## config.mk

```make
export PLATFORM = asap7
export DESIGN_NAME = mem_bus_arbiter_flat
export DESIGN_NICKNAME = d
export VERILOG_FILES = /design/src/rtl/mem_bus_arbiter_if.sv /design/src/rtl/mem_bus_arbiter.sv /design/src/flat_wrapper.sv
export SDC_FILE = /design/constraint.sdc
export NUM_CORES = 1
export LEC_CHECK = 0
export BUFFER_PORTS_ARGS = -buffer_cell BUFx3_ASAP7_75t_R
export CORE_MARGIN = 1
export CORE_UTILIZATION = 49
export CORNER = TC
export CTS_CLUSTER_DIAMETER = 40
export DETAILED_ROUTE_END_ITERATION = 8
export PLACE_DENSITY = 0.9
export SLEW_MARGIN = 20
export SYNTH_ARGS = -nofsm -noshare
export SYNTH_HDL_FRONTEND = slang
export SYNTH_SLANG_ARGS = --single-unit
```

## constraint.sdc

```tcl
# times in ps, capacitances in fF
create_clock -name clock -period 460 [get_ports clock]
set_clock_uncertainty 15 [all_clocks]
set_input_delay 23 -clock clock [delete_from_list [all_inputs] [get_ports clock]]
set_output_delay 23 -clock clock [all_outputs]
set_load 1 [all_outputs]
```

## src/rtl/mem_bus_arbiter_if.sv

```systemverilog
// Bundle of the two upstream request ports and the shared downstream memory port.
// The arbiter takes the slave view; the environment that drives requests and memory takes master.
interface mem_bus_arbiter_if;
  logic        i_valid;
  logic [31:0] i_addr;
  logic        i_ready;
  logic [31:0] i_rdata;
  logic        i_err;

  logic        d_valid;
  logic [31:0] d_addr;
  logic [31:0] d_wdata;
  logic [3:0]  d_wstrb;
  logic        d_ready;
  logic [31:0] d_rdata;
  logic        d_err;

  logic        mem_valid;
  logic        mem_instr;
  logic [31:0] mem_addr;
  logic [31:0] mem_wdata;
  logic [3:0]  mem_wstrb;
  logic        mem_ready;
  logic [31:0] mem_rdata;

  modport slave (
    input  i_valid, i_addr, d_valid, d_addr, d_wdata, d_wstrb, mem_ready, mem_rdata,
    output i_ready, i_rdata, i_err, d_ready, d_rdata, d_err,
           mem_valid, mem_instr, mem_addr, mem_wdata, mem_wstrb
  );

  modport master (
    output i_valid, i_addr, d_valid, d_addr, d_wdata, d_wstrb, mem_ready, mem_rdata,
    input  i_ready, i_rdata, i_err, d_ready, d_rdata, d_err,
           mem_valid, mem_instr, mem_addr, mem_wdata, mem_wstrb
  );
endinterface

```

## src/rtl/mem_bus_arbiter.sv

```systemverilog
// Two-requester (fetch/data) arbiter onto a single native memory port with a stall watchdog.
// Define MEM_ARB_RR_EN for round-robin arbitration; otherwise data has fixed priority over fetch.
module mem_bus_arbiter #(
  parameter int unsigned TIMEOUT = 255
) (
  input logic             clock,
  input logic             reset,
  mem_bus_arbiter_if.slave bus
);

  typedef enum logic [1:0] {StIdle, StBusyI, StBusyD} state_e;

  state_e      state_q, state_d;
  logic [31:0] cnt_q;
  logic        mem_valid_q, mem_instr_q;
  logic [31:0] mem_addr_q, mem_wdata_q;
  logic [3:0]  mem_wstrb_q;

  logic grant_i, grant_d, busy, expire, done;

`ifdef MEM_ARB_RR_EN
  logic last_i_q;

  // On a tie, whoever was not served last wins; reset value means "D went last".
  always_comb begin
    grant_i = bus.i_valid && (!bus.d_valid || !last_i_q);
    grant_d = bus.d_valid && !grant_i;
  end

  always_ff @(posedge clock) begin
    if (reset) begin
      last_i_q <= 1'b0;
    end else if (state_q == StIdle && (grant_i || grant_d)) begin
      last_i_q <= grant_i;
    end
  end
`else
  always_comb begin
    grant_d = bus.d_valid;
    grant_i = bus.i_valid && !bus.d_valid;
  end
`endif

  always_comb begin
    busy   = (state_q != StIdle);
    expire = (TIMEOUT != 0) && (cnt_q == TIMEOUT - 1);
    // A transaction caught by reset is dropped silently.
    done   = busy && !reset && (bus.mem_ready || expire);
  end

  always_ff @(posedge clock) begin
    if (reset) begin
      state_q     <= StIdle;
      cnt_q       <= '0;
      mem_valid_q <= 1'b0;
      mem_instr_q <= 1'b0;
      mem_addr_q  <= '0;
      mem_wdata_q <= '0;
      mem_wstrb_q <= '0;
    end else begin
      state_q <= state_d;
      if (state_q == StIdle) begin
        cnt_q <= '0;
        if (grant_i || grant_d) begin
          mem_valid_q <= 1'b1;
          mem_instr_q <= grant_i;
          mem_addr_q  <= grant_i ? bus.i_addr : bus.d_addr;
          mem_wdata_q <= grant_i ? 32'h0 : bus.d_wdata;
          mem_wstrb_q <= grant_i ? 4'h0 : bus.d_wstrb;
        end
      end else if (done) begin
        mem_valid_q <= 1'b0;
      end else begin
        cnt_q <= cnt_q + 32'd1;
      end
    end
  end

  always_comb begin
    state_d = state_q;
    unique case (state_q)
      StIdle: begin
        if (grant_i) begin
          state_d = StBusyI;
        end else if (grant_d) begin
          state_d = StBusyD;
        end
      end
      StBusyI, StBusyD: begin
        if (done) begin
          state_d = StIdle;
        end
      end
      default: state_d = StIdle;
    endcase
  end

  always_comb begin
    bus.i_ready   = done && (state_q == StBusyI);
    bus.d_ready   = done && (state_q == StBusyD);
    bus.i_err     = bus.i_ready && !bus.mem_ready;
    bus.d_err     = bus.d_ready && !bus.mem_ready;
    bus.i_rdata   = (bus.i_ready && bus.mem_ready) ? bus.mem_rdata : 32'h0;
    bus.d_rdata   = (bus.d_ready && bus.mem_ready) ? bus.mem_rdata : 32'h0;
    bus.mem_valid = mem_valid_q;
    bus.mem_instr = mem_instr_q;
    bus.mem_addr  = mem_addr_q;
    bus.mem_wdata = mem_wdata_q;
    bus.mem_wstrb = mem_wstrb_q;
  end

endmodule

```

## src/flat_wrapper.sv

```systemverilog
// flat-port wrapper written by rule: the top's interface ports become plain ports
module mem_bus_arbiter_flat 
#(
  parameter int unsigned TIMEOUT = 255
)
  (clock, reset, bus_i_valid, bus_i_addr, bus_d_valid, bus_d_addr, bus_d_wdata, bus_d_wstrb, bus_mem_ready, bus_mem_rdata, bus_i_ready, bus_i_rdata, bus_i_err, bus_d_ready, bus_d_rdata, bus_d_err, bus_mem_valid, bus_mem_instr, bus_mem_addr, bus_mem_wdata, bus_mem_wstrb);
  mem_bus_arbiter_if bus_i ();
  input logic clock;
  input logic reset;
  input wire logic [$bits(bus_i.i_valid)-1:0] bus_i_valid;
  input wire logic [$bits(bus_i.i_addr)-1:0] bus_i_addr;
  input wire logic [$bits(bus_i.d_valid)-1:0] bus_d_valid;
  input wire logic [$bits(bus_i.d_addr)-1:0] bus_d_addr;
  input wire logic [$bits(bus_i.d_wdata)-1:0] bus_d_wdata;
  input wire logic [$bits(bus_i.d_wstrb)-1:0] bus_d_wstrb;
  input wire logic [$bits(bus_i.mem_ready)-1:0] bus_mem_ready;
  input wire logic [$bits(bus_i.mem_rdata)-1:0] bus_mem_rdata;
  output wire logic [$bits(bus_i.i_ready)-1:0] bus_i_ready;
  output wire logic [$bits(bus_i.i_rdata)-1:0] bus_i_rdata;
  output wire logic [$bits(bus_i.i_err)-1:0] bus_i_err;
  output wire logic [$bits(bus_i.d_ready)-1:0] bus_d_ready;
  output wire logic [$bits(bus_i.d_rdata)-1:0] bus_d_rdata;
  output wire logic [$bits(bus_i.d_err)-1:0] bus_d_err;
  output wire logic [$bits(bus_i.mem_valid)-1:0] bus_mem_valid;
  output wire logic [$bits(bus_i.mem_instr)-1:0] bus_mem_instr;
  output wire logic [$bits(bus_i.mem_addr)-1:0] bus_mem_addr;
  output wire logic [$bits(bus_i.mem_wdata)-1:0] bus_mem_wdata;
  output wire logic [$bits(bus_i.mem_wstrb)-1:0] bus_mem_wstrb;
  assign bus_i.i_valid = bus_i_valid;
  assign bus_i.i_addr = bus_i_addr;
  assign bus_i.d_valid = bus_d_valid;
  assign bus_i.d_addr = bus_d_addr;
  assign bus_i.d_wdata = bus_d_wdata;
  assign bus_i.d_wstrb = bus_d_wstrb;
  assign bus_i.mem_ready = bus_mem_ready;
  assign bus_i.mem_rdata = bus_mem_rdata;
  assign bus_i_ready = bus_i.i_ready;
  assign bus_i_rdata = bus_i.i_rdata;
  assign bus_i_err = bus_i.i_err;
  assign bus_d_ready = bus_i.d_ready;
  assign bus_d_rdata = bus_i.d_rdata;
  assign bus_d_err = bus_i.d_err;
  assign bus_mem_valid = bus_i.mem_valid;
  assign bus_mem_instr = bus_i.mem_instr;
  assign bus_mem_addr = bus_i.mem_addr;
  assign bus_mem_wdata = bus_i.mem_wdata;
  assign bus_mem_wstrb = bus_i.mem_wstrb;
  mem_bus_arbiter #(.TIMEOUT(TIMEOUT)) u_core (.clock(clock), .reset(reset), .bus(bus_i));
endmodule
```

## asap7_excerpts/config.mk

```make
# Excerpt of asap7/config.mk
# The design's config.mk overrides what is set with ?=.
export DONT_USE_CELLS          = *x1p*_ASAP7* *xp*_ASAP7*
export DONT_USE_CELLS          += SDF* ICG*
export IO_PLACER_H             ?= M4
export IO_PLACER_V             ?= M5
export MIN_ROUTING_LAYER       ?= M2
export MIN_CLK_ROUTING_LAYER   ?= M4
export MAX_ROUTING_LAYER       ?= M7
```

## asap7_excerpts/tech.lef

```lef
# Excerpt of asap7/lef/asap7_tech_1x_201209.lef
LAYER M2
  TYPE ROUTING ;
  DIRECTION HORIZONTAL ;
  WIDTH 0.018 ;
  PITCH 0.045 0.036 ;
END M2
LAYER M3
  TYPE ROUTING ;
  DIRECTION VERTICAL ;
  PITCH 0.036 ;
  WIDTH 0.018 ;
END M3
LAYER M4
  TYPE ROUTING ;
  DIRECTION HORIZONTAL ;
  PITCH 0.048 ;
  WIDTH 0.024 ;
END M4
LAYER M5
  TYPE ROUTING ;
  DIRECTION VERTICAL ;
  PITCH 0.048 ;
  WIDTH 0.024 ;
END M5
LAYER M6
  TYPE ROUTING ;
  DIRECTION HORIZONTAL ;
  PITCH 0.064 ;
  WIDTH 0.032 ;
END M6
LAYER M7
  TYPE ROUTING ;
  DIRECTION VERTICAL ;
  PITCH 0.064 ;
  WIDTH 0.032 ;
  TYPE ROUTING ;
  DIRECTION VERTICAL ;
END M7
# Excerpt of asap7/lef/asap7sc7p5t_28_R_1x_220121a.lef
SITE asap7sc7p5t
  CLASS CORE ;
  SIZE 0.054 BY 0.270 ;
END asap7sc7p5t
```

## asap7_excerpts/setRC.tcl

```tcl
# Excerpt of asap7/setRC.tcl
# kohm/um and fF/um, for estimates until the routed wires are extracted.
set_layer_rc -layer M2 -resistance 4.62311E-02 -capacitance 1.84542E-01
set_layer_rc -layer M3 -resistance 3.63251E-02 -capacitance 1.53955E-01
set_layer_rc -layer M4 -resistance 2.03083E-02 -capacitance 1.89434E-01
set_layer_rc -layer M5 -resistance 1.93005E-02 -capacitance 1.71593E-01
set_layer_rc -layer M6 -resistance 1.18619E-02 -capacitance 1.76146E-01
set_layer_rc -layer M7 -resistance 1.25311E-02 -capacitance 1.47030E-01
set_wire_rc -signal -resistance 3.23151E-02 -capacitance 1.73323E-01
set_wire_rc -clock -resistance 5.13971E-02 -capacitance 1.44549E-01
```

## asap7_excerpts/cells.lib

```liberty
/* Parts of the Liberty data used for synthesis and timing (excerpt, values as in the source).
   Cells: for some kinds of gate, the type with the most instances after synthesis (run 1). Some
   cells of the worst setup path after synthesis (run 1) are included. Delay tables are given for
   some arcs of that path, cut to the rows and columns near its slews and loads. Where several
   tables fit an arc's edges, the slowest sets its delay; tables that set no delay on this path are
   left out. The other tables are samples, cut to their first index points. All files have the units
   and conditions of the first. Everything else is left out. */
/* asap7/lib/NLDM/asap7sc7p5t_AO_RVT_TT_nldm_211120.lib.gz */
library (asap7sc7p5t_AO_RVT_TT_nldm_211120) {
  delay_model : table_lookup;
  capacitive_load_unit (1,ff);
  leakage_power_unit : "1pW";
  time_unit : "1ps";
  voltage_unit : "1V";
  nom_temperature : 25;
  nom_voltage : 0.7;
  operating_conditions (PVT_0P7V_25C) {
    process : 1;
    temperature : 25;
    voltage : 0.7;
  }
  lu_table_template (delay_template_7x7_x1) {
    variable_1 : input_net_transition;
    variable_2 : total_output_net_capacitance;
  }
  cell (AO211x2_ASAP7_75t_R) {
    area : 0.23328;
    pin (Y) {
      direction : output;
      function : "(A1 * A2) + (B) + (C)";
      max_capacitance : 92.16;
      timing () {
        related_pin : "B";
        timing_sense : positive_unate;
        timing_type : combinational;
        when : "(A1 * !A2 * !C)";
        cell_fall (delay_template_7x7_x1) {
          index_1 ("10, 20, 40");
          index_2 ("2.88, 5.76");
          values ( \
            "28.4097, 34.1446", \
            "30.8965, 36.6378", \
            "35.3094, 41.164" \
          );
        }
      }
    }
    pin (A1) {
      direction : input;
      capacitance : 0.904652;
      rise_capacitance : 0.889725;
      fall_capacitance : 0.904652;
    }
    pin (A2) {
      direction : input;
      capacitance : 0.85239;
      rise_capacitance : 0.844793;
      fall_capacitance : 0.85239;
    }
    pin (B) {
      direction : input;
      capacitance : 0.820134;
      rise_capacitance : 0.806436;
      fall_capacitance : 0.820134;
    }
    pin (C) {
      direction : input;
      capacitance : 0.859869;
      rise_capacitance : 0.859869;
      fall_capacitance : 0.858046;
    }
  }
}
/* asap7/lib/NLDM/asap7sc7p5t_INVBUF_RVT_TT_nldm_220122.lib.gz */
library (asap7sc7p5t_INVBUF_RVT_TT_nldm_211120) {
  cell (BUFx2_ASAP7_75t_R) {
    area : 0.0729;
    leakage_power () {
      value : 136.426;
    }
    pin (Y) {
      direction : output;
      function : "A";
      max_capacitance : 92.16;
    }
    pin (A) {
      direction : input;
      capacitance : 0.534279;
      rise_capacitance : 0.534279;
      fall_capacitance : 0.53423;
    }
  }
  cell (INVx1_ASAP7_75t_R) {
    area : 0.04374;
    leakage_power () {
      value : 51.1588;
    }
    pin (Y) {
      direction : output;
      function : "!A";
      max_capacitance : 46.08;
    }
    pin (A) {
      direction : input;
      capacitance : 0.619928;
      rise_capacitance : 0.619928;
      fall_capacitance : 0.619647;
    }
  }
}
/* asap7/lib/NLDM/asap7sc7p5t_SEQ_RVT_TT_nldm_220123.lib */
library (asap7sc7p5t_SEQ_RVT_TT_nldm_220123) {
  lu_table_template (delay_template_7x7) {
    variable_1 : input_net_transition;
    variable_2 : total_output_net_capacitance;
  }
  power_lut_template (passive_power_template_7x1) {
    variable_1 : input_transition_time;
  }
  cell (DFFHQNx1_ASAP7_75t_R) {
    area : 0.2916;
    leakage_power () {
      value : 229.737;
    }
    pin (QN) {
      direction : output;
      function : "IQN";
      max_capacitance : 46.08;
      timing () {
        related_pin : "CLK";
        timing_sense : non_unate;
        timing_type : rising_edge;
        cell_fall (delay_template_7x7) {
          index_1 ("5, 10, 20");
          index_2 ("2.88, 5.76");
          values ( \
            "58.9449, 71.3712", \
            "60.6831, 73.1098", \
            "63.9543, 76.3841" \
          );
        }
      }
    }
    pin (CLK) {
      direction : input;
      capacitance : 0.474736;
      rise_capacitance : 0.474467;
      fall_capacitance : 0.474736;
      internal_power () {
        when : "(!D * !QN)";
        fall_power (passive_power_template_7x1) {
          index_1 ("5, 10");
          values ( \
            "0.573837, 0.570405" \
          );
        }
      }
    }
    pin (D) {
      direction : input;
      capacitance : 0.558822;
      rise_capacitance : 0.558822;
      fall_capacitance : 0.555706;
    }
    ff (IQN,IQNN) {
      clocked_on : "CLK";
      next_state : "!D";
    }
  }
}
/* asap7/lib/NLDM/asap7sc7p5t_SIMPLE_RVT_TT_nldm_211120.lib.gz */
library (asap7sc7p5t_SIMPLE_RVT_TT_nldm_211120) {
  lu_table_template (delay_template_7x7_x1) {
    variable_1 : input_net_transition;
    variable_2 : total_output_net_capacitance;
  }
  power_lut_template (power_template_7x7_x1) {
    variable_1 : input_transition_time;
    variable_2 : total_output_net_capacitance;
  }
  cell (AND2x2_ASAP7_75t_R) {
    area : 0.08748;
    leakage_power () {
      value : 149.786;
    }
    pin (Y) {
      direction : output;
      function : "(A * B)";
      max_capacitance : 92.16;
      internal_power () {
        related_pin : "B";
        rise_power (power_template_7x7_x1) {
          index_1 ("5, 10, 20");
          index_2 ("1.44, 2.88, 5.76");
          values ( \
            "0.175097, 0.183024, 0.191141", \
            "0.171715, 0.179555, 0.187858", \
            "0.165623, 0.170173, 0.177414" \
          );
        }
      }
    }
    pin (A) {
      direction : input;
      capacitance : 0.483326;
      rise_capacitance : 0.483326;
      fall_capacitance : 0.470103;
    }
    pin (B) {
      direction : input;
      capacitance : 0.526322;
      rise_capacitance : 0.526025;
      fall_capacitance : 0.526322;
    }
  }
  cell (AND2x4_ASAP7_75t_R) {
    area : 0.1458;
    pin (Y) {
      direction : output;
      function : "(A * B)";
      max_capacitance : 184.32;
      timing () {
        related_pin : "B";
        timing_sense : positive_unate;
        timing_type : combinational;
        cell_rise (delay_template_7x7_x1) {
          index_1 ("10, 20, 40");
          index_2 ("2.88, 5.76");
          values ( \
            "20.1789, 23.7591", \
            "23.3771, 26.9482", \
            "28.2726, 31.9331" \
          );
        }
      }
    }
    pin (A) {
      direction : input;
      capacitance : 1.02282;
      rise_capacitance : 1.02282;
      fall_capacitance : 1.00014;
    }
    pin (B) {
      direction : input;
      capacitance : 0.986417;
      rise_capacitance : 0.98545;
      fall_capacitance : 0.986417;
    }
  }
  cell (OR4x2_ASAP7_75t_R) {
    area : 0.11664;
    pin (Y) {
      direction : output;
      function : "(A) + (B) + (C) + (D)";
      max_capacitance : 92.16;
      timing () {
        related_pin : "C";
        timing_sense : positive_unate;
        timing_type : combinational;
        cell_fall (delay_template_7x7_x1) {
          index_1 ("20, 40, 80");
          index_2 ("2.88, 5.76");
          values ( \
            "52.5477, 59.9689", \
            "56.399, 63.8025", \
            "63.4985, 71.0596" \
          );
        }
      }
    }
    pin (A) {
      direction : input;
      capacitance : 0.594252;
      rise_capacitance : 0.594252;
      fall_capacitance : 0.593237;
    }
    pin (B) {
      direction : input;
      capacitance : 0.551577;
      rise_capacitance : 0.539858;
      fall_capacitance : 0.551577;
    }
    pin (C) {
      direction : input;
      capacitance : 0.548324;
      rise_capacitance : 0.536945;
      fall_capacitance : 0.548324;
    }
    pin (D) {
      direction : input;
      capacitance : 0.565738;
      rise_capacitance : 0.553435;
      fall_capacitance : 0.565738;
    }
  }
  cell (XOR2x2_ASAP7_75t_R) {
    area : 0.16038;
    pin (Y) {
      direction : output;
      function : "(A * !B) + (!A * B)";
      max_capacitance : 92.16;
      timing () {
        related_pin : "B";
        timing_sense : negative_unate;
        timing_type : combinational;
        when : "A";
        cell_rise (delay_template_7x7_x1) {
          index_1 ("10, 20, 40");
          index_2 ("1.44, 2.88");
          values ( \
            "34.2749, 38.0655", \
            "37.7394, 41.5295", \
            "43.6157, 47.4716" \
          );
        }
      }
    }
    pin (A) {
      direction : input;
      capacitance : 0.920837;
      rise_capacitance : 0.839147;
      fall_capacitance : 0.920837;
    }
    pin (B) {
      direction : input;
      capacitance : 0.972031;
      rise_capacitance : 0.972031;
      fall_capacitance : 0.964337;
    }
  }
}
```

Use of the excerpt's cells after synthesis (run 1) --
Cells by type:
- INVx1 | count 116, total area 5.074 um^2
- AND2x2 | count 113, total area 9.885 um^2
- DFFHQNx1 | count 104, total area 30.326 um^2
- BUFx2 | count 43, total area 3.135 um^2
- XOR2x2 | count 9, total area 1.443 um^2
- AO211x2 | count 2, total area 0.467 um^2
- AND2x4 | count 2, total area 0.292 um^2
- OR4x2 | count 1, total area 0.117 um^2
- types not in the excerpt (22) | count 244, total area 27.760 um^2
- total | count 634, total area 78.499 um^2

Worst setup path after synthesis (run 1), arc by arc --
No wires, ideal clock.
Start of the path: kind reg2reg, clock arrival at the launching flip-flop 0.0 ps
Arcs:
- DFFHQNx1 | timing arc CLK to QN, edges rise to fall, input transition 0.0 ps, load capacitance 3.39 fF, arc delay 59.4 ps, arrival at the output 59.4 ps
- OR4x2 | timing arc C to Y, edges fall to fall, input transition 38.2 ps, load capacitance 4.54 fF, arc delay 60.3 ps, arrival at the output 119.7 ps
- OR4x1 | timing arc C to Y, edges fall to fall, input transition 28.4 ps, load capacitance 3.28 fF, arc delay 52.9 ps, arrival at the output 172.6 ps
- AO211x2 | timing arc B to Y, edges fall to fall, input transition 31.4 ps, load capacitance 4.59 fF, arc delay 36.9 ps, arrival at the output 209.5 ps
- OR4x1 | timing arc D to Y, edges fall to fall, input transition 21.4 ps, load capacitance 1.51 fF, arc delay 44.2 ps, arrival at the output 253.6 ps
- XOR2x2 | timing arc B to Y, edges fall to rise, input transition 19.9 ps, load capacitance 0.99 fF, arc delay 36.5 ps, arrival at the output 290.1 ps
- AND2x4 | timing arc B to Y, edges rise to rise, input transition 10.9 ps, load capacitance 0.56 fF, arc delay 17.6 ps, arrival at the output 307.7 ps
At the end point: data arrival time 307.7 ps, required time 430.1 ps, slack 122.4 ps

==> results of run 1 <==
## kinds of logic (layout without fill, tap and decap cells)
kind of cell,after synthesis,after routing,synth area share [%]
flops,104,104,38.6
simple gates,229,229,26.8
buf+inv,160,619,10.6
xor+xnor,12,12,2.45
compound gates,129,129,21.5
## worst max-delay path: cells and delay by family (launching register included)
kind | cells | cell delay (ps)
compound gates | 1 | 46
flops | 1 | 74
buf+inv | 1 | 16
simple gates | 5 | 191
## per-layer routing
layer	GRT usage (%)	wire, um	up-vias
M2	24.1	708	3890
M3	28.5	1180	617
M6	0	0	0
M7	0	0	-
M5	5.68	173	0
M4	6.23	307	186
M1	-	-	3017
## final cells by class
cell class	count	area share [%]
Clock buffer	14	2.01
Clock inverter	2	0.351
Inverter	116	4.21
Multi-Input combinational cell	370	33.1
Sequential cell	104	25.2
Tap cell	92	2.23
Timing Repair Buffer	487	32.9
## flip-flops by register name, indices dropped and copies added, names as in the netlist
register              count
u_core.bus.mem_addr      32
u_core.bus.mem_wdata     32
u_core.cnt_q             32
u_core.bus.mem_wstrb      4
u_core.state_q            2
u_core.bus.mem_instr      1
u_core.bus.mem_valid      1
## through the flow
step / area (um2) / setup slack (ps) / cells / util, %
finish: 120 / 26.0 / 1185 / 77.1
floorplan: 78.5 / 122 / 634 / -
detailed placement: 103 / 105 / 963 / 65.7
global placement: 103 / 109 / 963 / 65.7
global route: 120 / 12.6 / 1185 / 77.1
CTS: 120 / 26.7 / 1178 / 76.8
## final timing paths
check	endpoint	slack [ps]	cells after the start
worst max-delay path	bus_d_err	26	7
worst min-delay path	u_core.bus.mem_addr[11]	2	5
worst max register to register	u_core.bus.mem_addr[18]	65	6
worst min register to register	u_core.bus.mem_addr[11]	45	1
## repair_timing
item,4_1_cts,5_1_grt
endpoints found under the hold margin,82,10
resized for setup,0,0
hold buffers,199,7
## cell usage in the layout, fill, tap and decap left out, types with 2 or more instances in the layout
master,synthesis,final
AND2x2_ASAP7_75t_R,113,113
AND2x4_ASAP7_75t_R,2,2
AND3x1_ASAP7_75t_R,14,14
AND4x1_ASAP7_75t_R,8,8
AND5x1_ASAP7_75t_R,2,2
AO211x2_ASAP7_75t_R,2,2
AO21x1_ASAP7_75t_R,8,8
AO32x1_ASAP7_75t_R,36,36
AOI211x1_ASAP7_75t_R,33,33
AOI21x1_ASAP7_75t_R,4,4
BUFx2_ASAP7_75t_R,43,207
BUFx24_ASAP7_75t_R,0,3
BUFx3_ASAP7_75t_R,1,280
BUFx4_ASAP7_75t_R,0,9
DFFHQNx1_ASAP7_75t_R,104,104
INVx1_ASAP7_75t_R,116,116
NAND2x1_ASAP7_75t_R,41,41
NOR2x1_ASAP7_75t_R,8,8
OA211x2_ASAP7_75t_R,34,34
OA21x2_ASAP7_75t_R,4,4
OAI21x1_ASAP7_75t_R,8,8
OR2x2_ASAP7_75t_R,5,5
OR3x1_ASAP7_75t_R,16,16
OR4x1_ASAP7_75t_R,11,11
OR5x1_ASAP7_75t_R,4,4
XNOR2x2_ASAP7_75t_R,3,3
XOR2x2_ASAP7_75t_R,9,9
## power breakdown
group	total, mW	switching, mW	leakage, nW	internal (mW)
Sequential	0.301	0.0107	23.2	0.290
Combinational	0.195	0.0823	94.9	0.113
Clock	0.205	0.0958	3.70	0.109
==> results_tabular.tex, run 1 <==
\begin{tabular}{lr}
\hline
Metric & Value \\
\hline
\multicolumn{2}{l}{\textbf{Synth}} \\
Count of cell types in the netlist & 30 \\
Dominant cells by area after synthesis & DFFHQNx1\_ASAP7\_75t\_R (39\%), AND2x2\_ASAP7\_75t\_R (13\%), AOI211x1\_ASAP7\_75t\_R (7.4\%) \\
Mapped Area & 78.5 um2 \\
Most common flop cell mapped by yosys & DFFHQNx1\_ASAP7\_75t\_R \\
Leading post-synthesis cells by instance count & INVx1\_ASAP7\_75t\_R (116), AND2x2\_ASAP7\_75t\_R (113), DFFHQNx1\_ASAP7\_75t\_R (104) \\
Leading area contributor after synthesis & DFFHQNx1\_ASAP7\_75t\_R \\
Number of nets in the synthesized netlist & 771 \\
Synth Warn \# & 1 \\
Share of Yosys cell area claimed by the top area cell type & 38.6\% \\
Seq/Total Area, Yosys & 38.6\% \\
Synth Area per Inst & 0.124 um2 \\
Most frequent cell after synthesis & INVx1\_ASAP7\_75t\_R \\
Share of synthesized flip-flops with an asynchronous set or reset & 0\% \\
Instance count of the mapped netlist & 634 \\
Number of storage elements in the synthesis netlist & 104 \\
\multicolumn{2}{l}{\textbf{Floorplanning}} \\
Num ports & 275 \\
Number of standard-cell rows in the floorplan & 46 \\
Starting density of the core & 50.2\% \\
Overall die height & 14.7 um \\
Placeable core region & 156 um2 \\
Overall die area & 215 um2 \\
Width of the die & 14.7 um \\
\multicolumn{2}{l}{\textbf{Worst setup path}} \\
Crit path capture type & output pin \\
Crit start category & flop \\
Arrival time of data at the critical path endpoint & 396 ps \\
Critical-path maximum fanout & 11 \\
Source of the critical timing path & u\_core.cnt\_q[26] \\
Standard cell with the maximum stage delay on the critical path & DFFHQNx1\_ASAP7\_75t\_R \\
Required arrival time at the worst endpoint & 422 ps \\
Critical path class & flop to output pin \\
Crit-path cells & AND4x1, AND5x1, AND5x2, OA21x2, AND3x1, AND2x2, BUFx3 \\
CP max stage delay & 74 ps \\
Startpoint of the most critical register-to-register path & u\_core.state\_q[1] \\
\multicolumn{2}{l}{\textbf{Clock tree}} \\
Total setup buffers inserted after CTS & 0 \\
Clock edge transition at the registers on the reported setup and hold paths & 32 ps \\
\# clock sinks & 104 \\
Maximum level of the CTS H-tree & 3 \\
Maximum clock path buffer count & 2 \\
Clock Tree Root & BUFx4\_ASAP7\_75t\_R \\
Clock buffers created by TritonCTS & 9 \\
Clock tree from TritonCTS & built \\
Clock latency reported for the late side of the worst-skew pair & 68 ps \\
\multicolumn{2}{l}{\textbf{Timing}} \\
Total negative slack & 0 ps \\
Max-slew violation total from the final report & 0 \\
Setup repair after global routing missed its margin & no \\
Worst slack on hold paths & 2.45 ps \\
Final hold violations & 0 \\
Final number of setup-violating endpoints & 0 \\
Relative slew slack & 36.6\% \\
Fin crit share & 94.4\% \\
Min cycle time layout & 434 ps \\
Max frequency & 2.30 GHz \\
Transition time at the pin with the least slew margin & 203 ps \\
\multicolumn{2}{l}{\textbf{Finish}} \\
Area taken by multi-input logic gates & 39.9 um2 \\
Proportion of layout cells with a drive suffix above 1 & 62.1\% \\
Number of fillers in the final layout & 620 \\
Number of antenna cells inserted & 0 \\
Layout Nets & 1225 \\
Register area & 30.3 um2 \\
Area growth syn-to-layout & 53.5\% \\
\multicolumn{2}{l}{\textbf{Detailed routing}} \\
Overall routed net length & 2370 um \\
Routed length per instance & 2.00 um \\
Detail Route Antenna Nets & 0 \\
First-pass detailed-route iteration total & 4 \\
Average via count per standard cell & 6.51 \\
Number of DRC markers after the initial detailed-route iteration & 226 \\
Total number of vias & 7710 \\
DRC violation count after routing & 0 \\
\multicolumn{2}{l}{\textbf{Placement}} \\
Port-buffer cells & 274 \\
Final HPWL DP & 1430 um \\
Routability congestion estimate & 0.552 \\
\multicolumn{2}{l}{\textbf{Global routing}} \\
Wire length of the first global-routing pass & 3650 um \\
Via count of the first global-routing pass & 7629 \\
Pin count of the biggest net entering global routing & 65 \\
Global-route usage over all layers & 13.2\% \\
Residual overflow from global routing & 0 \\
\multicolumn{2}{l}{\textbf{Hold path}} \\
Class of the worst hold path & input port to flop \\
Launch instance of the worst min-delay path & bus\_d\_addr[11] \\
\multicolumn{2}{l}{\textbf{Flow run}} \\
Max Cap Violations & 0 \\
\multicolumn{2}{l}{\textbf{Power and ir drop}} \\
Total Power & 0.701 mW \\
Leakage power of the design & 122 nW \\
Power density relative to cell area & 5820 mW/mm2 \\
VDD IR max & 0.00235 V \\
\multicolumn{2}{l}{\textbf{Run status}} \\
Run status & finished clean \\
\hline
\end{tabular}
Power figures use the tool's default switching activity.
==> inputs of run 2 (changes only) <==
--- a/config.mk
+++ b/config.mk
@@ -11,6 +11,7 @@
 export CORNER = TC
 export CTS_CLUSTER_DIAMETER = 40
 export DETAILED_ROUTE_END_ITERATION = 8
+export MAX_ROUTING_LAYER = M5
 export PLACE_DENSITY = 0.9
 export SLEW_MARGIN = 20
 export SYNTH_ARGS = -nofsm -noshare
==> results_tabular.tex, run 2 (same netlist as run 1, synthesis figures left out) <==
\begin{tabular}{lr}
\hline
Metric & Value \\
\hline
\multicolumn{2}{l}{\textbf{Timing}} \\
Final number of setup-violating endpoints & 0 \\
Fin crit share & 95.0\% \\
Max frequency & 2.29 GHz \\
Setup repair after global routing missed its margin & no \\
Min cycle time layout & 437 ps \\
Relative slew slack & 35.3\% \\
Max-slew violation total from the final report & 0 \\
Transition time at the pin with the least slew margin & 207 ps \\
Final hold violations & 0 \\
Total negative slack & 0 ps \\
\multicolumn{2}{l}{\textbf{Detailed routing}} \\
Number of DRC markers after the initial detailed-route iteration & 262 \\
First-pass detailed-route iteration total & 4 \\
Overall routed net length & 2320 um \\
DRC violation count after routing & 0 \\
Routed length per instance & 1.95 um \\
Detail Route Antenna Nets & 0 \\
Average via count per standard cell & 6.43 \\
Total number of vias & 7643 \\
\multicolumn{2}{l}{\textbf{Global routing}} \\
Pin count of the biggest net entering global routing & 65 \\
Residual overflow from global routing & 0 \\
Global-route usage over all layers & 16.7\% \\
Via count of the first global-routing pass & 7543 \\
Wire length of the first global-routing pass & 3560 um \\
\multicolumn{2}{l}{\textbf{Finish}} \\
Most used cells in the layout excluding fill and tap cells & BUFx3\_ASAP7\_75t\_R (281), BUFx2\_ASAP7\_75t\_R (208), INVx1\_ASAP7\_75t\_R (116) \\
Area growth syn-to-layout & 53.5\% \\
Post-layout utilization of the core & 77.1\% \\
Number of fillers in the final layout & 615 \\
Layout Nets & 1228 \\
Number of antenna cells inserted & 0 \\
Most common cell after layout, fill and taps aside & BUFx3\_ASAP7\_75t\_R \\
Proportion of layout cells with a drive suffix above 1 & 62.2\% \\
\multicolumn{2}{l}{\textbf{Hold path}} \\
Class of the worst hold path & input port to flop \\
Launch instance of the worst min-delay path & bus\_d\_wdata[0] \\
\multicolumn{2}{l}{\textbf{Worst setup path}} \\
Required arrival time at the worst endpoint & 422 ps \\
Critical-path maximum fanout & 11 \\
Source of the critical timing path & u\_core.cnt\_q[26] \\
Buffer and inverter count on the worst path & 1 \\
Crit path capture type & output pin \\
Critical path class & flop to output pin \\
Crit start category & flop \\
Startpoint of the most critical register-to-register path & u\_core.state\_q[1] \\
CP max stage delay & 75 ps \\
Standard cell with the maximum stage delay on the critical path & DFFHQNx1\_ASAP7\_75t\_R \\
CP delay by family, top & simple AND/OR/NAND/NOR gates \\
Crit-path cells & AND4x1, AND5x1, AND5x2, OA21x2, AND3x1, AND2x2, BUFx3 \\
Arrival time of data at the critical path endpoint & 399 ps \\
\multicolumn{2}{l}{\textbf{Clock tree}} \\
Total setup buffers inserted after CTS & 0 \\
Maximum level of the CTS H-tree & 3 \\
Cts repair resizes & 0 \\
Clock tree from TritonCTS & built \\
Clock edge transition at the registers on the reported setup and hold paths & 35 ps \\
\# clock sinks & 104 \\
Clock latency reported for the late side of the worst-skew pair & 68 ps \\
Clock Tree Root & BUFx4\_ASAP7\_75t\_R \\
Clock buffers created by TritonCTS & 9 \\
Maximum clock path buffer count & 2 \\
\multicolumn{2}{l}{\textbf{Placement}} \\
Port-buffer cells & 274 \\
Final HPWL DP & 1430 um \\
Routability congestion estimate & 0.606 \\
\multicolumn{2}{l}{\textbf{Floorplanning}} \\
Overall die height & 14.7 um \\
Placeable core region & 156 um2 \\
Width of the die & 14.7 um \\
Overall die area & 215 um2 \\
Number of standard-cell rows in the floorplan & 46 \\
Starting density of the core & 50.2\% \\
Num ports & 275 \\
\multicolumn{2}{l}{\textbf{Power and ir drop}} \\
Leakage power of the design & 121 nW \\
VDD IR max & 0.00236 V \\
Power density relative to cell area & 5520 mW/mm2 \\
\multicolumn{2}{l}{\textbf{Flow run}} \\
Max Cap Violations & 0 \\
\multicolumn{2}{l}{\textbf{Run status}} \\
Run status & finished clean \\
\hline
\end{tabular}
## run 2: routing by layer
layer / track usage [%] / vias up / routed length [um]
M7: - / - / 0
M6: - / 0 / 0
M5: 4.89 / 0 / 159
M4: 6.03 / 181 / 297
M3: 26.9 / 605 / 1130
M2: 24.8 / 3834 / 728
M1: - / 3023 / -
## run 2: worst min-delay path, cell delays in order
cell and delay (ps):
BUFx2_ASAP7_75t_R 15, BUFx3_ASAP7_75t_R 16, BUFx2_ASAP7_75t_R 17, AO32x1_ASAP7_75t_R 22, AND2x2_ASAP7_75t_R 18
## run 2: cell type report
cell class | instances | area [um2] | share of cell area, %
clock inverters | 6 | 1.28 | 1.06
inverters | 116 | 5.07 | 4.21
well taps | 92 | 2.68 | 2.23
flip-flops and latches | 104 | 30.3 | 25.2
multi-input cells | 370 | 39.9 | 33.1
repair buffers | 490 | 39.9 | 33.1
clock buffers | 10 | 1.36 | 1.13
## run 2: timing repair
item                       4_1_cts  5_1_grt
hold buffers                   198       10
hold endpoints to repair        83       10
setup endpoints to repair        0        0
## run 2: path summary, 6_finish.rpt
path                                           endpoint  slack [ps]  cells past startpoint
worst max-delay path                          bus_d_err          23                      7
worst max register to register  u_core.bus.mem_addr[25]          66                      6
worst min register to register          u_core.cnt_q[9]          43                      1
worst min-delay path            u_core.bus.mem_wdata[0]           7                      5
## run 2: per-stage QoR
step	instance area [um2]	std cells	total power [mW]	setup slack, ps	hold WS (ps)
3_3_place_gp	103	964	0.460	109	37.5
6_report	120	1188	0.665	22.9	7.13
3_5_place_dp	103	964	0.461	103	38.1
2_1_floorplan	78.5	634	0.398	122	30.5
4_1_cts	120	1178	0.659	23.5	-23.3
5_1_grt	120	1188	0.682	13.1	3.97
## run 2: report_power, final
| group | internal [mW] | total [mW] | switching, mW | leakage [nW] |
|---|---|---|---|---|
| sequential | 0.290 | 0.301 | 0.0104 | 23.2 |
| clock | 0.0665 | 0.169 | 0.103 | 2.63 |
| combinational | 0.113 | 0.195 | 0.0821 | 95.2 |
| total | 0.470 | 0.665 | 0.195 | 121 |
==> inputs of run 3 (changes only) <==
--- a/config.mk
+++ b/config.mk
@@ -6,6 +6,7 @@
 export NUM_CORES = 1
 export LEC_CHECK = 0
 export BUFFER_PORTS_ARGS = -buffer_cell BUFx3_ASAP7_75t_R
+export CORE_ASPECT_RATIO = 1.4
 export CORE_MARGIN = 1
 export CORE_UTILIZATION = 49
 export CORNER = TC
==> results_tabular.tex, run 3 (same netlist as run 1, synthesis figures left out) <==
\begin{tabular}{lr}
\hline
Metric & Value \\
\hline
\multicolumn{2}{l}{\textbf{Hold path}} \\
Cell depth of the worst min-delay path & 4 \\
Hold Crit Endpoint & u\_core.state\_q[1] \\
Launch instance of the worst min-delay path & reset \\
Class of the worst hold path & input port to flop \\
\multicolumn{2}{l}{\textbf{Timing}} \\
Relative slew slack & 37.5\% \\
Worst slack on hold paths & 4.96 ps \\
Max-slew violation total from the final report & 0 \\
Total negative slack & 0 ps \\
Min cycle time layout & 432 ps \\
Fin crit share & 94.0\% \\
Max frequency & 2.31 GHz \\
Minimum setup slack in the final design & 27.5 ps \\
Final hold violations & 0 \\
Transition time at the pin with the least slew margin & 200 ps \\
Setup repair after global routing missed its margin & no \\
Final number of setup-violating endpoints & 0 \\
\multicolumn{2}{l}{\textbf{Finish}} \\
Layout Nets & 1226 \\
Number of antenna cells inserted & 0 \\
Most common cell after layout, fill and taps aside & BUFx3\_ASAP7\_75t\_R \\
Number of fillers in the final layout & 633 \\
Post-layout utilization of the core & 76.7\% \\
Proportion of layout cells with a drive suffix above 1 & 62.2\% \\
Layout Cells excl Fill & 1204 \\
Most used cells in the layout excluding fill and tap cells & BUFx3\_ASAP7\_75t\_R (281), BUFx2\_ASAP7\_75t\_R (205), INVx1\_ASAP7\_75t\_R (116) \\
Area taken by multi-input logic gates & 39.9 um2 \\
Register area & 30.3 um2 \\
Area growth syn-to-layout & 54.3\% \\
\multicolumn{2}{l}{\textbf{Detailed routing}} \\
DRC violation count after routing & 0 \\
Wire length on M3 & 1170 um \\
Total number of vias & 7525 \\
M2 routed wirelength after detailed routing & 714 um \\
Uppermost metal layer occupied by signal nets & M5 \\
Overall routed net length & 2310 um \\
Routed length per instance & 1.92 um \\
First-pass detailed-route iteration total & 4 \\
Length of routed M4 wiring & 256 um \\
Number of DRC markers after the initial detailed-route iteration & 122 \\
Detail Route Antenna Nets & 0 \\
Average via count per standard cell & 6.25 \\
\multicolumn{2}{l}{\textbf{Clock tree}} \\
Clock Tree Root & BUFx4\_ASAP7\_75t\_R \\
Clock edge transition at the registers on the reported setup and hold paths & 32 ps \\
Clock buffers created by TritonCTS & 9 \\
Cts repair resizes & 0 \\
Quantity of hold-fixing buffers added after cts & 204 \\
Clock tree from TritonCTS & built \\
Maximum level of the CTS H-tree & 3 \\
\# clock sinks & 104 \\
Maximum clock path buffer count & 2 \\
Clock latency reported for the late side of the worst-skew pair & 66 ps \\
Total setup buffers inserted after CTS & 0 \\
\multicolumn{2}{l}{\textbf{Worst setup path}} \\
End of the worst register-to-register path & u\_core.cnt\_q[29] \\
Reg-to-reg slack, setup & 100 ps \\
Critical-path maximum fanout & 21 \\
Required arrival time at the worst endpoint & 422 ps \\
Startpoint of the most critical register-to-register path & u\_core.cnt\_q[2] \\
Buffer and inverter count on the worst path & 1 \\
CP delay by family, top & simple AND/OR/NAND/NOR gates \\
CP max stage delay & 79 ps \\
Crit path capture type & output pin \\
Most repeated library cell on the critical path & AND2x2\_ASAP7\_75t\_R \\
Crit-path cells & AND2x2, NOR2x1, OA21x2, AND3x1, AND2x2, BUFx3 \\
Standard cell with the maximum stage delay on the critical path & DFFHQNx1\_ASAP7\_75t\_R \\
Crit start category & flop \\
Register-to-Register Path Depth & 6 \\
Arrival time of data at the critical path endpoint & 394 ps \\
Critical path class & flop to output pin \\
\multicolumn{2}{l}{\textbf{Floorplanning}} \\
Overall die height & 17.0 um \\
Width of the die & 12.7 um \\
Number of standard-cell rows in the floorplan & 55 \\
Num ports & 275 \\
Placeable core region & 158 um2 \\
Starting density of the core & 49.7\% \\
Overall die area & 216 um2 \\
\multicolumn{2}{l}{\textbf{Power and ir drop}} \\
Power density relative to cell area & 5660 mW/mm2 \\
Leakage power of the design & 122 nW \\
VDD IR max & 0.00261 V \\
\multicolumn{2}{l}{\textbf{Placement}} \\
Routability congestion estimate & 0.604 \\
Place WS & 102 ps \\
Cell count after placement & 983 \\
Final HPWL DP & 1460 um \\
Port-buffer cells & 274 \\
\multicolumn{2}{l}{\textbf{Global routing}} \\
Residual overflow from global routing & 0 \\
Pin count of the biggest net entering global routing & 41 \\
Global-route usage over all layers & 16.6\% \\
Wire length of the first global-routing pass & 3580 um \\
Via count of the first global-routing pass & 7535 \\
\multicolumn{2}{l}{\textbf{Flow run}} \\
Max Cap Violations & 0 \\
\multicolumn{2}{l}{\textbf{Run status}} \\
Run status & finished clean \\
\hline
\end{tabular}
-- run 3: cell types whose count changed in the layout (fill, tap and decap cells not counted), sizes merged --
cell	change
CKINVDC	-1
INV	-1
-- run 3: worst reg2reg max path, stage by stage (launching register included) --
cell and delay [ps]:
DFFHQNx1_ASAP7_75t_R 71, OR4x2_ASAP7_75t_R 63, OR4x1_ASAP7_75t_R 58, AO211x2_ASAP7_75t_R 41, OR4x1_ASAP7_75t_R 46, XOR2x2_ASAP7_75t_R 37
AND2x4_ASAP7_75t_R 18
-- run 3: report_power, final --
part	switching, mW	internal [mW]
Combinational	0.0822	0.114
Sequential	0.0103	0.290
Clock	0.0961	0.0935
Total	0.189	0.497
-- run 3: final cells by class --
type | count | area share, %
multi-input cells | 370 | 32.9
repair buffers | 488 | 32.9
flip-flops and latches | 104 | 25.0
inverters | 116 | 4.19
well taps | 110 | 2.65
clock buffers | 12 | 1.65
clock inverters | 4 | 0.686
-- run 3: worst max-delay path by stage --
stage,from,endpoint,cells past startpoint
3_3_place_gp,u_core.state_q[1],u_core.cnt_q[29],6
5_1_grt,u_core.state_q[1],bus_d_err,6
3_5_place_dp,u_core.state_q[1],bus_d_err,6
4_1_cts,u_core.state_q[1],bus_d_err,6
6_report,u_core.state_q[1],bus_d_err,6
2_1_floorplan,u_core.cnt_q[2],u_core.cnt_q[29],6
-- run 3: stage by stage --
stage | cell area, um2 | total power, mW
2_1_floorplan | 78.5 | 0.398
3_3_place_gp | 103 | 0.461
3_5_place_dp | 103 | 0.462
4_1_cts | 121 | 0.682
5_1_grt | 121 | 0.702
6_report | 121 | 0.686
-- run 3: layer usage --
layer / vias to the layer above / GRT usage [%]
M3: 575 / 28.2
M7: - / -
M6: 0 / -
M4: 163 / 4.54
M2: 3768 / 23.4
M1: 3019 / -
M5: 0 / 5.61
